--- config.mk ---
export PLATFORM = ihp-sg13g2
export DESIGN_NAME = move_input_arbiter
export DESIGN_NICKNAME = d
export VERILOG_FILES = /design/src/rtl/battle_input_pkg.sv /design/src/rtl/key_debounce.sv /design/src/rtl/move_input_arbiter.sv
export SDC_FILE = /design/constraint.sdc
export NUM_CORES = 1
export LEC_CHECK = 0
export ABC_CLOCK_PERIOD_IN_PS = 1650
export BUFFER_PORTS_ARGS = -buffer_cell sg13g2_buf_2
export CORE_UTILIZATION = 63
export CTS_CLUSTER_SIZE = 6
export DETAILED_ROUTE_END_ITERATION = 7
export GPL_TIMING_DRIVEN = 0
export PLACE_DENSITY_LB_ADDON = 0.12
export SLEW_MARGIN = 25
export SYNTH_ARGS = -nofsm -noshare
export SYNTH_HDL_FRONTEND = slang
export SYNTH_HIERARCHICAL = 1
export SYNTH_SLANG_ARGS = --single-unit
export TNS_END_PERCENT = 50
--- constraint.sdc ---
create_clock -name clk -period 1.65 [get_ports clk]
set_input_delay 0.4125 -clock clk [delete_from_list [all_inputs] [get_ports clk]]
set_output_delay 0.4125 -clock clk [all_outputs]
set_load 0.02 [all_outputs]
--- src/rtl/battle_input_pkg.sv ---
// Shared types and helpers for the two-player move input path.
// Holds the arbiter state encoding, default debounce depth and a lowest-index encoder.
package battle_input_pkg;

    typedef enum logic [0:0] {
        COLLECT = 1'b0,
        OFFER   = 1'b1
    } state_t;

    localparam int DEBOUNCE_CYCLES_DEFAULT = 16;

    // Lowest set bit wins; an all-zero vector encodes as 0.
    function automatic logic [4:0] lowest_set(input logic [31:0] v);
        logic [4:0] idx;
        idx = 5'd0;
        for (int i = 31; i >= 0; i--) begin
            if (v[i]) idx = 5'(i);
        end
        return idx;
    endfunction

endpackage

--- src/rtl/key_debounce.sv ---
// Per-key debounce: level after DEBOUNCE_CYCLES consecutive high samples, immediate release.
// press_pulse is registered, so it fires one edge after the level rises; no backpressure.
module key_debounce #(
    parameter int DEBOUNCE_CYCLES = 16
) (
    input  logic clk,
    input  logic reset,
    input  logic key_in,
    output logic level_out,
    output logic press_pulse
);

    localparam int CW = $clog2(DEBOUNCE_CYCLES + 1);
    localparam logic [CW-1:0] CNT_MAX = CW'(DEBOUNCE_CYCLES);

    logic [CW-1:0] cnt;
    logic          level_q;

    assign level_out = (cnt == CNT_MAX);

    always_ff @(posedge clk) begin
        if (reset) begin
            cnt         <= '0;
            level_q     <= 1'b0;
            press_pulse <= 1'b0;
        end else begin
            if (!key_in) begin
                cnt <= '0;
            end else if (cnt != CNT_MAX) begin
                cnt <= cnt + 1'b1;
            end
            level_q     <= level_out;
            press_pulse <= level_out & ~level_q;
        end
    end

endmodule

--- src/rtl/move_input_arbiter.sv ---
// Latches each player's first debounced press per round and offers the pair over valid/ready.
// Lock lands DEBOUNCE_CYCLES+1 edges after first high sample; the offer holds until move_ready.
module move_input_arbiter
    import battle_input_pkg::*;
#(
    parameter  int NUM_KEYS        = 4,
    parameter  int DEBOUNCE_CYCLES = DEBOUNCE_CYCLES_DEFAULT,
    localparam int MOVE_W          = $clog2(NUM_KEYS)
) (
    input  logic              clk,
    input  logic              reset,
    input  logic              enable,
    input  logic [NUM_KEYS-1:0] p1_keys,
    input  logic [NUM_KEYS-1:0] p2_keys,
    input  logic              move_ready,
    output logic              move_valid,
    output logic [MOVE_W-1:0] p1_move,
    output logic [MOVE_W-1:0] p2_move,
    output logic              p1_locked,
    output logic              p2_locked
);

    state_t              state;
    logic [NUM_KEYS-1:0] p1_press;
    logic [NUM_KEYS-1:0] p2_press;
    logic [NUM_KEYS-1:0] p1_level;
    logic [NUM_KEYS-1:0] p2_level;

    for (genvar k = 0; k < NUM_KEYS; k++) begin : g_keys
        key_debounce #(.DEBOUNCE_CYCLES(DEBOUNCE_CYCLES)) u_p1 (
            .clk         (clk),
            .reset       (reset),
            .key_in      (p1_keys[k]),
            .level_out   (p1_level[k]),
            .press_pulse (p1_press[k])
        );
        key_debounce #(.DEBOUNCE_CYCLES(DEBOUNCE_CYCLES)) u_p2 (
            .clk         (clk),
            .reset       (reset),
            .key_in      (p2_keys[k]),
            .level_out   (p2_level[k]),
            .press_pulse (p2_press[k])
        );
    end

    // Levels are only needed for edge detection inside the debouncers.
    logic unused_levels;
    assign unused_levels = &{1'b0, p1_level, p2_level};

    assign move_valid = (state == OFFER);

    always_ff @(posedge clk) begin
        if (reset) begin
            state     <= COLLECT;
            p1_locked <= 1'b0;
            p2_locked <= 1'b0;
            p1_move   <= '0;
            p2_move   <= '0;
        end else begin
            case (state)
                COLLECT: begin
                    if (enable && !p1_locked && (|p1_press)) begin
                        p1_locked <= 1'b1;
                        p1_move   <= MOVE_W'(lowest_set(32'(p1_press)));
                    end
                    if (enable && !p2_locked && (|p2_press)) begin
                        p2_locked <= 1'b1;
                        p2_move   <= MOVE_W'(lowest_set(32'(p2_press)));
                    end
                    if (p1_locked && p2_locked) begin
                        state <= OFFER;
                    end
                end
                OFFER: begin
                    if (move_ready) begin
                        state     <= COLLECT;
                        p1_locked <= 1'b0;
                        p2_locked <= 1'b0;
                        p1_move   <= '0;
                        p2_move   <= '0;
                    end
                end
                default: state <= COLLECT;
            endcase
        end
    end

endmodule

**Word-level counts from Yosys, hierarchy flattened**

Index checks and enable logic that the tools add are counted.
Widths: inputs -> output; s select.

- Bits in registers: 63
- Latch bits: 0
- RAM bits: 0
- ROM bits: 0
- Bits of input ports: 12
- Output and inout bits: 7
- Word-level logic and storage cells: 121
- Memories kept: 0

- Add/sub/neg operators: 8
- Multipliers: 0
- Divide/modulo/power cells: 0
- $lt $le $gt $ge: 0
- Eq/ne operators: 19
- Shifts and indexed selects: 0
- Multiplexer cells: 21
- Bitwise gates (word level): 25
- Reduce and logical (&&, ||, !) cells: 19

Operators with widths:

| operator | count |
|---|---|
| $add 5x1->5 const B | 8 |
| $eq 5x5->1 const B | 8 |
| $ne 5x5->1 const B | 8 |
| $mux 2 | 11 |
| $not 1->1 | 17 |
| $reduce_or 2->1 | 8 |
| $and 1x1->1 | 8 |
| $pmux 2 s2 | 2 |
| $reduce_or 4->1 | 2 |
| $ne 2x2->1 const B | 3 |
| $pmux 1 s2 | 3 |
| $logic_and 1x1->1 | 5 |
| $mux 1 | 5 |
| $reduce_and 2->1 | 2 |
| $logic_not 1->1 | 2 |

**Logic depth before layout (Yosys ltp)**

Gate-level depths: netlist of the first run.

- Depth after elaboration: 6
- Depth in mapped cells: 5
- Depth with buffers taken out: 4

**Cells and area by module**

The synthesis of the first run kept the hierarchy.

By module, submodules not included:

| module | times used | cells an instance | area each (um^2) | seq. area each (um^2) |
|---|---|---|---|---|
| key_debounce | 8 | 26 | 544.3 | 342.9 |
| move_input_arbiter | 1 | 42 | 709.4 | 342.9 |

**Worst setup path after synthesis of the first run**

Ideal clock, no wire load.

- Path type: input -> register
- From: input enable
- To: register p1_move[0]
- Library setup time: 118 ps
- Data arrival time: 805 ps
- Required time: 1,532 ps
- Path slack: 727 ps
- Stages: 4
- Buffers on the path: 0
- Path through: nand2b_2 -> o21ai_1 -> o21ai_1 -> mux2_1

- Word-level cells in the longest chain between the ends: 4

RTL lines:

| element | RTL line | RTL |
|---|---|---|
| start: declaration | move_input_arbiter.sv:12 | `input logic enable,` |
| $logic_and 1x1->1 (2 in a row) | move_input_arbiter.sv:62 | `if (enable && !p1_locked && (\|p1_press)) begin` |
| $ne 2x2->1 (no line) | n/a |  |
| $reduce_and 2->1 (no line) | n/a |  |
| end signal: assignment | move_input_arbiter.sv:64 | `p1_move <= MOVE_W'(lowest_set(32'(p1_press)));` |
| end: declaration | move_input_arbiter.sv:17 | `output logic [MOVE_W-1:0] p1_move,` |

No other way between the ends.
A chain may end at the register's enable or synchronous reset.

**Worst setup path after layout of the first run**

- From: register state (netlist: move_valid)
- To: register p2_move[0]

- Word-level cells in the longest chain between the ends: 3
- Elaborated cells between the ends (all ways): 5
- Classes of those cells: 2 x eq/ne; 1 x mux; 1 x bitwise; 1 x reduce/logical

RTL lines:

| element | RTL line | RTL |
|---|---|---|
| start: declaration | move_input_arbiter.sv:23 | `state_t state;` |
| start signal: assignment | move_input_arbiter.sv:54 | `state <= COLLECT;` |
| start signal: assignment | move_input_arbiter.sv:71 | `state <= OFFER;` |
| start signal: assignment | move_input_arbiter.sv:76 | `state <= COLLECT;` |
| $not 1->1 | n/a |  |
| $ne 2x2->1 (no line) | n/a |  |
| $reduce_and 2->1 (no line) | n/a |  |
| end signal: assignment | move_input_arbiter.sv:68 | `p2_move <= MOVE_W'(lowest_set(32'(p2_press)));` |
| end: declaration | move_input_arbiter.sv:18 | `output logic [MOVE_W-1:0] p2_move,` |

Parallel ways exist; a longest one is shown, timed or not.

==> out/metrics.csv, run 1 <==
stage,metric,value,unit
run_status,status,finished with violations,
run_status,failing checks,fanout limit,
clock_tree,hold_buf cts,0,
final_layout,fin cells,346,
sta,Final period util,67.4,%
logic_synthesis,Post-synth top flop,dfrbpq_1,
detailed_routing,Detailed Route Iter0 Violations,101,
critical_path,Crit path top cell by count,o21ai_1,
global_routing,largest net degree at the start of global routing,17,
sta,endpoints failing setup,0,
clock_tree,Clock Path Buffers,2,
clock_tree,Root Driver,buf_4,
detailed_routing,Residual DRC,0,
global_routing,first-pass GRT wire length,10.9,mm
sta,Setup Skew,0.00222,ns
detailed_routing,DRT antenna net count,0,
logic_synthesis,cells after synthesis,250,
sta,Slew headroom,92.0,%
sta,max-fanout violation count,1,
detailed_routing,total number of vias,1776,
logic_synthesis,synthesized area,0.00506,mm2
pwr,leak pwr,0.140,uW
clock_tree,htree depth,4,
critical_path,worst-path fanout max,8,
global_routing,initial antenna violation count,0,
placement,Port Buffers,18,
critical_path,element type at the critical path end,flip-flop,
detailed_routing,detail-routed via count per cell,5.13,
global_routing,overflow left after global routing,0,
detailed_routing,DRT Wirelength,6.48,mm
placement,Inst Count DP,328,
logic_synthesis,sequential area share after synthesis,60.9,%
critical_path,CP bufs+invs,2,
final_layout,share of layout cells above drive strength 1,18.2,%
clock_tree,post-CTS setup buffer count,0,
placement,DPL Wire Length,4.62,mm
logic_synthesis,"flops & latches, synth",63,
logic_synthesis,post-synth top area cell,dfrbpq_1,
sta,RSZ-0062 raised after global routing,no,
floorplan,Die Wd,125,um
logic_synthesis,Ys Warns,11,
pwr,Pwr Total,3300,uW
clock_tree,CTS tree,built,
clock_tree,Clock Sinks,63,
pwr,Peak VDD IR,0.00407,V
sta,FMAX,899,MHz
sta,fin crit period,1.11,ns
final_layout,"Area growth, synth to finish",19.7,%
pwr,pwr dens,545,mW/mm2
critical_path,crit path DAT,1.32,ns
critical_path,worst-path cell with the longest stage delay,dfrbpq_1,
final_layout,"commonest cells after routing, fill and taps aside","63 x dfrbpq_1, 63 x tiehi, 40 x nor2_1",
critical_path,critical path's largest stage delay,0.19,ns
clock_tree,Worst-Skew Late Latency,0.32,ns
global_routing,number of global-route vias before repair,1860,
final_layout,fill count,324,
floorplan,Tap Cells,0,
sta,worst hold slack,0.245,ns
worst_hold_path,worst min path class,reg2reg,
logic_synthesis,synth unique cells,24,
sta,TNS Setup,0,ns
floorplan,initial core utilization,65.2,%
critical_path,CP startpoint kind,flip-flop,
floorplan,Cell Rows,23,
floorplan,die height,125,um
placement,RD Place Congestion,0.453,
clock_tree,clk slew on worst S/H paths,0.03,ns
detailed_routing,DR WL/cell,18.7,um
clock_tree,post_cts resized,0,
critical_path,CP required,1.85,ns
final_layout,final net count,359,
critical_path,crit-path cells,"buf_8, buf_1, nand2b_2, o21ai_1, o21ai_1, mux2_1",
logic_synthesis,synth top area cells,"dfrbpq_1 61%, xor2_1 6.9%, nor2_1 5.7%",
sta,measured slew at the worst slew-check pin,0.200,ns
final_layout,Finished Core Util,78.1,%
run,max-cap check violation count,0,
critical_path,crit path kind,reg2reg,
sta,Max Transition Viols Final,0,
sta,final hold violations,0,
floorplan,core area,0.00776,mm2
clock_tree,CTS buffer count,17,
logic_synthesis,Mean Syn Cell Area,20.3,um2
detailed_routing,drt first pass iters,4,
final_layout,# diodes,0,
critical_path,"delay-heaviest family, CP",compound AO/OA/AOI/OAI gates,
logic_synthesis,Yosys top cell area share,60.9,%
global_routing,GRT Total Usage,6.44,%
floorplan,I/O Pins,19,
floorplan,DIE AREA,0.0155,mm2
final timing paths:
path | startpoint | endpoint | slack (ns) | depth (start not counted)
worst max-delay path | move_valid$_SDFF_PP0_ | p2_move[0]$_SDFFE_PP0P_ | 0.54 | 6
worst min-delay path | g_keys[3].u_p2/level_q$_SDFF_PP0_ | g_keys[3].u_p2/press_pulse$_SDFF_PP0_ | 0.24 | 1
worst max register to register | move_valid$_SDFF_PP0_ | p2_move[0]$_SDFFE_PP0P_ | 0.54 | 6
worst min register to register | g_keys[3].u_p2/level_q$_SDFF_PP0_ | g_keys[3].u_p2/press_pulse$_SDFF_PP0_ | 0.24 | 1
state kept, by name, summed over array words and instances (netlist names):
signal                   count
g_keys.u_p1/level_q          4
g_keys.u_p1/press_pulse      4
p1_locked                    1
move_valid                   1
g_keys.u_p2/press_pulse      4
p1_move                      2
g_keys.u_p2/level_q          4
p2_locked                    1
g_keys.u_p2/cnt             20
g_keys.u_p1/cnt             20
p2_move                      2
synthesized netlist by cell type, types with 4 or more instances:
master and instances:
xnor2_1 8, or4_1 8, nor2_1 40, dfrbpq_1 63
a21oi_1 7, nand4_1 8, o21ai_1 4, nand3_1 8
nor2b_1 4, xor2_1 24, nor3_2 16, inv_2 8
nand2_1 9, inv_1 4, nand2b_1 17, tiehi 9
logic make-up (layout without fill, tap and decap cells):
| kind of cell | Yosys count | count (layout) | share of synthesized area (%) |
|---|---|---|---|
| AND/OR/NAND/NOR | 118 | 118 | 23.3 |
| AO/OA/AOI/OAI | 13 | 13 | 2.54 |
| XOR/XNOR | 32 | 32 | 9.17 |
| buffers and inverters | 13 | 55 | 2.04 |
| flip-flops | 63 | 63 | 60.9 |
| multiplexers | 2 | 2 | 0.717 |
| other | 9 | 63 | 1.29 |
area by class of cell:
type,instances,area (um2),area share [%]
timing repair buffer,24,207,3.41
multi-input combinational,165,1810,29.9
clock inverter,1,5.44,0.0898
sequential,63,3090,50.9
buffer,1,23.6,0.389
tie,63,457,7.54
inverter,12,79.8,1.32
clock buffer,17,392,6.47
routing by layer:
layer | routed length [um] | track usage [%]
Metal5 | 0 | 0
Metal2 | 3850 | 17.9
Metal3 | 2480 | 9.05
Metal4 | 141 | 0
stage by stage:
step	setup slack, ns	cell area (um2)
after detailed placement	0.240	5660
after CTS	0.545	6060
final	0.538	6060
after global placement	0.490	5620
after global routing	0.438	6060
after floorplan	0.727	5460
power by group:
part | total, uW | internal [uW] | switching [uW]
Clock | 1130 | 730 | 396
Sequential | 2100 | 2090 | 17.1
Combinational | 73.1 | 27.8 | 45.3
Total | 3300 | 2850 | 458
Note: power is estimated with default switching activity, not from simulation.
==> run 2, diff against run 1 <==
Settings changed: ABC_AREA set to 1, ABC_CLOCK_PERIOD_IN_PS 1650 to 1000, CORE_UTILIZATION 63 to 53.
Clock period 1.65 ns to 1 ns, I/O delays scaled along.
==> out/metrics.csv, run 2 <==
stage,metric,value,unit,change
run_status,status,finished with violations,,
run_status,failing checks,fanout limit,,
critical_path,worst-path cell with the longest stage delay,dfrbpq_1,,
pwr,Peak VDD IR,0.0110,V,+170%
global_routing,number of global-route vias before repair,1969,,+5.9%
global_routing,GRT Total Usage,5.28,%,-1.2 points
logic_synthesis,Mean Syn Cell Area,16.7,um2,-18%
pwr,Pint,4690,uW,+65%
sta,Max Transition Viols Final,0,,unchanged
floorplan,I/O Pins,19,,unchanged
detailed_routing,DR WL Metal4,39,um,-72%
detailed_routing,detail-routed via count per cell,4.79,,-6.6%
sta,max-fanout violation count,1,,unchanged
sta,endpoints failing setup,0,,unchanged
worst_hold_path,worst min path class,in2reg,,
floorplan,die height,134,um,+7.8%
logic_synthesis,Ys Warns,11,,unchanged
placement,RD Place Congestion,0.451,,-0.24%
detailed_routing,Detailed Route Iter0 Violations,82,,-19%
detailed_routing,drt first pass iters,4,,unchanged
placement,Port Buffers,18,,unchanged
detailed_routing,Metal2 WL,3.59,mm,-6.7%
floorplan,Die Wd,134,um,+7.8%
pwr,sequential power share,63.5,%,-0.2 points
global_routing,initial antenna violation count,0,,unchanged
pwr,Sw Share,13.9,%,+0.046 points
sta,Setup Skew,0.00536,ns,+0.00315 ns
clock_tree,hold_buf cts,0,,unchanged
clock_tree,Clock Path Buffers,2,,unchanged
global_routing,overflow left after global routing,0,,unchanged
final_layout,largest registers,"g_keys.u_p1/cnt x20, g_keys.u_p2/cnt x20",,
sta,worst hold slack,0.164,ns,-0.0802 ns
sta,Final period util,89.5,%,
pwr,P_sw,759,uW,+66%
critical_path,crit path kind,reg2out,,
logic_synthesis,cells after synthesis,314,,+26%
sta,FMAX,1120,MHz,
sta,measured slew at the worst slew-check pin,0.216,ns,+0.0153 ns
detailed_routing,DRT antenna net count,0,,unchanged
pwr,Comb pwr share,2.3,%,about the same
critical_path,crit path DAT,0.65,ns,-0.67 ns
detailed_routing,Residual DRC,0,,unchanged
final_layout,final net count,423,,+18%
sta,fin crit period,0.895,ns,
final_layout,Finished Core Util,66.7,%,-11 points
final_layout,# diodes,0,,unchanged
floorplan,initial core utilization,56.0,%,-9.2 points
critical_path,"delay-heaviest family, CP",flip-flops,,
critical_path,worst-path fanout max,3,,-5
detailed_routing,Metal3 Routed Length,2.63,mm,+5.7%
pwr,leak pwr,0.225,uW,+61%
sta,RSZ-0062 raised after global routing,no,,
clock_tree,clk slew on worst S/H paths,0.03,ns,about the same
floorplan,Tap Cells,0,,unchanged
critical_path,CP required,0.75,ns,-1.10 ns
floorplan,Cell Rows,25,,+8.7%
detailed_routing,DR WL/cell,15.3,um,-18%
sta,Slew headroom,91.4,%,-0.61 points
clock_tree,Worst-Skew Late Latency,0.33,ns,about the same
run,max-cap check violation count,0,,unchanged
critical_path,CP startpoint kind,flip-flop,,
final_layout,"commonest cells after routing, fill and taps aside","63 x tiehi, 62 x dfrbpq_1, 50 x inv_1",,
final_layout,"Area growth, synth to finish",19.1,%,
clock_tree,Clock Sinks,63,,unchanged
clock_tree,CTS buffer count,17,,unchanged
global_routing,first-pass GRT wire length,10.5,mm,-3.4%
final_layout,share of layout cells above drive strength 1,19.8,%,+1.5 points
detailed_routing,total number of vias,1965,,+11%
clock_tree,Root Driver,buf_4,,
detailed_routing,DRT Wirelength,6.26,mm,-3.4%
final_layout,"most common cell after layout, fill and taps aside",tiehi,,
critical_path,crit-path cells,buf_2,,
critical_path,CP bufs+invs,1,,-1
floorplan,core area,0.00934,mm2,+20%
clock_tree,CTS tree,built,,
logic_synthesis,synthesized area,0.00523,mm2,+3.3%
pwr,clock share of power,34.2,%,about the same
sta,final hold violations,0,,unchanged
floorplan,DIE AREA,0.0181,mm2,+16%
global_routing,largest net degree at the start of global routing,17,,unchanged
placement,DPL Wire Length,4.87,mm,+5.4%
critical_path,critical path's largest stage delay,0.20,ns,about the same
pwr,pwr dens,875,mW/mm2,+61%
clock_tree,htree depth,4,,unchanged
critical_path,element type at the critical path end,output pin,,
[run 2: layer usage]
layer   global-route usage (%)  vias to the layer above  share of wire [%]
Metal5                       0                        -                  0
Metal4                       0                        0               0.62
Metal3                    8.50                       14                 42
Metal2                    13.1                      803                 57
Metal1                       -                     1148                  -
[run 2: repair_timing]
item                                    CTS  global route
gates resized for setup                   1             0
setup buffers                             0             1
gates cloned                              0             0
endpoints found under the setup margin    1             1
[run 2: layout make-up]
| cell class | count | area (um2) |
|---|---|---|
| clock inverter | 1 | 5.44 |
| fill | 455 | 3110 |
| sequential | 63 | 3090 |
| clock buffer | 17 | 392 |
| inverter | 49 | 267 |
| tie | 63 | 457 |
| timing repair buffer | 24 | 209 |
| multi-input combinational | 193 | 1810 |
[run 2: worst paths after layout]
check | from | end | slack, ns | cells past startpoint
max | p1_locked$_SDFFE_PP0P_ | p1_locked | 0.10 | 1
min reg2reg | g_keys[3].u_p1/level_q$_SDFF_PP0_ | g_keys[3].u_p1/press_pulse$_SDFF_PP0_ | 0.24 | 1
max reg2reg | move_valid$_SDFF_PP0_ | p1_move[0]$_SDFFE_PP0P_ | 0.18 | 6
min | p1_keys[1] | g_keys[1].u_p1/cnt[4]$_SDFFE_PP0P_ | 0.16 | 3
[run 2: per-stage QoR]
step / setup TNS, ns / instances / cell area [um2] / setup WS [ns] / total power (uW)
2_1_floorplan: 0 / 368 / 5620 / 0.217 / 3570
3_3_place_gp: -0.168 / 386 / 5790 / -0.0336 / 3610
3_5_place_dp: -1.83 / 391 / 5820 / -0.125 / 3620
4_1_cts: 0 / 409 / 6220 / 0.0333 / 5490
5_1_grt: 0 / 410 / 6230 / 0.0491 / 5630
6_report: 0 / 410 / 6230 / 0.105 / 5450
[run 2: power by group through the flow]
| stage | Combinational, uW | Clock, uW | Sequential (uW) |
|---|---|---|---|
| after floorplan | 82.2 | 0 | 3490 |
| after global placement | 117 | 0 | 3490 |
| after detailed placement | 123 | 0 | 3490 |
| after CTS | 123 | 1910 | 3460 |
| after global routing | 144 | 2020 | 3460 |
| final | 126 | 1870 | 3460 |
==> run 3, diff against run 2 <==
Settings changed: ABC_AREA 1 to 0.
==> out/metrics.csv, run 3 (synthesis results as in run 1) <==
stage,metric,value,unit,change
run_status,status,finished with violations,,
run_status,failing checks,fanout limit,,
global_routing,initial antenna violation count,0,,unchanged
worst_hold_path,Hold Path Stages,2,,-1
final_layout,Finished Core Util,65.9,%,-0.79 points
clock_tree,hold_buf cts,0,,unchanged
critical_path,R2R Setup Slk,0.09,ns,-0.09 ns
sta,Slew headroom,92.3,%,+0.88 points
detailed_routing,DRT antenna net count,0,,unchanged
final_layout,final net count,360,,-15%
critical_path,R2R Path End,p2_locked$_SDFFE_PP0P_,,
sta,Final Worst Setup Slack,0.0856,ns,-0.0190 ns
clock_tree,clk slew on worst S/H paths,0.03,ns,about the same
clock_tree,htree depth,4,,unchanged
floorplan,die height,133,um,-1.2%
floorplan,I/O Pins,19,,unchanged
detailed_routing,DRT Wirelength,6.19,mm,-1.1%
global_routing,GRT Total Usage,5.46,%,+0.18 points
sta,Final period util,91.4,%,+1.9 points
detailed_routing,Residual DRC,0,,unchanged
final_layout,"commonest cells after routing, fill and taps aside","63 x tiehi, 62 x dfrbpq_1, 40 x nor2_1",,
detailed_routing,DR WL Metal4,47,um,+21%
run,max-cap check violation count,0,,unchanged
placement,Port Buffers,18,,unchanged
final_layout,Finished Cell Area,0.00607,mm2,-2.6%
clock_tree,Root Driver,buf_4,,
clock_tree,Worst-Skew Late Latency,0.33,ns,about the same
pwr,pwr dens,900,mW/mm2,+2.9%
critical_path,crit path DAT,1.11,ns,+0.46 ns
clock_tree,CTS tree,built,,
global_routing,number of global-route vias before repair,1863,,-5.4%
detailed_routing,Detailed Route Iter0 Violations,96,,+17%
sta,fin crit period,0.914,ns,+0.0190 ns
critical_path,worst reg2reg startpoint,move_valid$_SDFF_PP0_,,
clock_tree,Clock Sinks,63,,unchanged
final_layout,"most common cell after layout, fill and taps aside",tiehi,,
sta,worst hold slack,0.0951,ns,-0.0693 ns
detailed_routing,Metal3 Routed Length,2.64,mm,+0.57%
placement,DPL Wire Length,4.49,mm,-7.8%
detailed_routing,drt first pass iters,4,,unchanged
clock_tree,Clock Path Buffers,2,,unchanged
critical_path,CP startpoint kind,flip-flop,,
floorplan,initial core utilization,55.0,%,-1.0 points
pwr,leak pwr,0.230,uW,+2.2%
critical_path,CP required,1.19,ns,+0.44 ns
sta,RSZ-0062 raised after global routing,no,,
floorplan,Die Wd,133,um,-1.2%
sta,final hold violations,0,,unchanged
final_layout,"Area growth, synth to finish",19.8,%,
detailed_routing,Metal2 WL,3.50,mm,-2.5%
sta,measured slew at the worst slew-check pin,0.194,ns,-0.0222 ns
floorplan,DIE AREA,0.0176,mm2,-2.4%
sta,FMAX,1090,MHz,-2.1%
global_routing,first-pass GRT wire length,10.5,mm,-0.62%
critical_path,crit path kind,reg2reg,,
final_layout,share of layout cells above drive strength 1,18.4,%,-1.3 points
clock_tree,CTS buffer count,17,,unchanged
floorplan,core area,0.00921,mm2,-1.5%
sta,TNS Setup,0,ns,unchanged
critical_path,element type at the critical path end,flip-flop,,
placement,RD Place Congestion,0.452,,+0.11%
sta,max-fanout violation count,1,,unchanged
detailed_routing,Top Layer Used,Metal4,,
global_routing,largest net degree at the start of global routing,17,,unchanged
pwr,Peak VDD IR,0.00935,V,-15%
critical_path,worst-path fanout max,8,,+5
worst_hold_path,worst min path class,in2reg,,
worst_hold_path,startpoint of the worst hold path,move_ready,,
final_layout,# diodes,0,,unchanged
sta,Max Transition Viols Final,0,,unchanged
detailed_routing,total number of vias,1746,,-11%
floorplan,Cell Rows,25,,unchanged
placement,Place WS,-0.0796,ns,+0.0452 ns
placement,Area after DPL,0.00566,mm2,-2.8%
worst_hold_path,Hold Path End,p1_locked$_SDFFE_PP0P_,,
critical_path,R2R depth,5,,-1
detailed_routing,detail-routed via count per cell,5.03,,+5.0%
floorplan,Tap Cells,0,,unchanged
global_routing,overflow left after global routing,0,,unchanged
sta,endpoints failing setup,0,,unchanged
sta,Setup Skew,0.00715,ns,+0.00178 ns
detailed_routing,DR WL/cell,17.8,um,+17%
final_layout,largest registers,"g_keys.u_p1/cnt x20, g_keys.u_p2/cnt x20",,
-- run 3: repair_timing --
| action | in CTS | in global routing |
|---|---|---|
| gates resized for setup | 3 | 1 |
| setup buffers | 2 | 0 |
| pin swaps | 3 | 4 |
| setup endpoints to repair | 4 | 5 |
-- run 3: stage by stage --
step	total power, uW	cells
2_1_floorplan	3570	304
3_3_place_gp	3610	322
3_5_place_dp	3620	328
4_1_cts	5500	348
5_1_grt	5650	347
6_report	5460	347
-- run 3: area by class of cell --
cell class | count | area [um2]
Timing Repair Buffer | 26 | 238
Tie cell | 63 | 457
Sequential cell | 63 | 3090
Clock buffer | 17 | 392
Inverter | 12 | 79.8
Fill cell | 436 | 3140
Multi-Input combinational cell | 165 | 1810
Clock inverter | 1 | 5.44
-- run 3: routing by layer --
layer,GRT usage [%],vias up
Metal1,-,1016
Metal2,13.9,716
Metal3,8.56,14
Metal4,0,0
Metal5,0,-
-- run 3: worst max-delay path by stage --
stage          slack, ns                  start                      end  depth (start not counted)
2_1_floorplan       0.08  move_valid$_SDFF_PP0_  p1_move[0]$_SDFFE_PP0P_                          4
3_3_place_gp      -0.002                  reset  p1_move[0]$_SDFFE_PP0P_                          3
3_5_place_dp       -0.08  move_valid$_SDFF_PP0_   p2_locked$_SDFFE_PP0P_                          6
4_1_cts            0.008  move_valid$_SDFF_PP0_  p1_move[0]$_SDFFE_PP0P_                          5
5_1_grt             0.02  move_valid$_SDFF_PP0_   p1_locked$_SDFFE_PP0P_                          5
6_report            0.09  move_valid$_SDFF_PP0_   p2_locked$_SDFFE_PP0P_                          5
-- run 3: power breakdown --
part	internal [uW]	switching (uW)	total, uW
sequential	3440	28.0	3470
clock	1210	668	1870
combinational	47.3	71.0	118
total	4700	767	5460
-- run 3: worst max-delay path, stage by stage, from the launching register on --
cell and delay, ns:
dfrbpq_2 0.20, buf_8 0.09, nand2b_2 0.11, o21ai_1 0.13
o21ai_1 0.10, a221oi_1 0.14
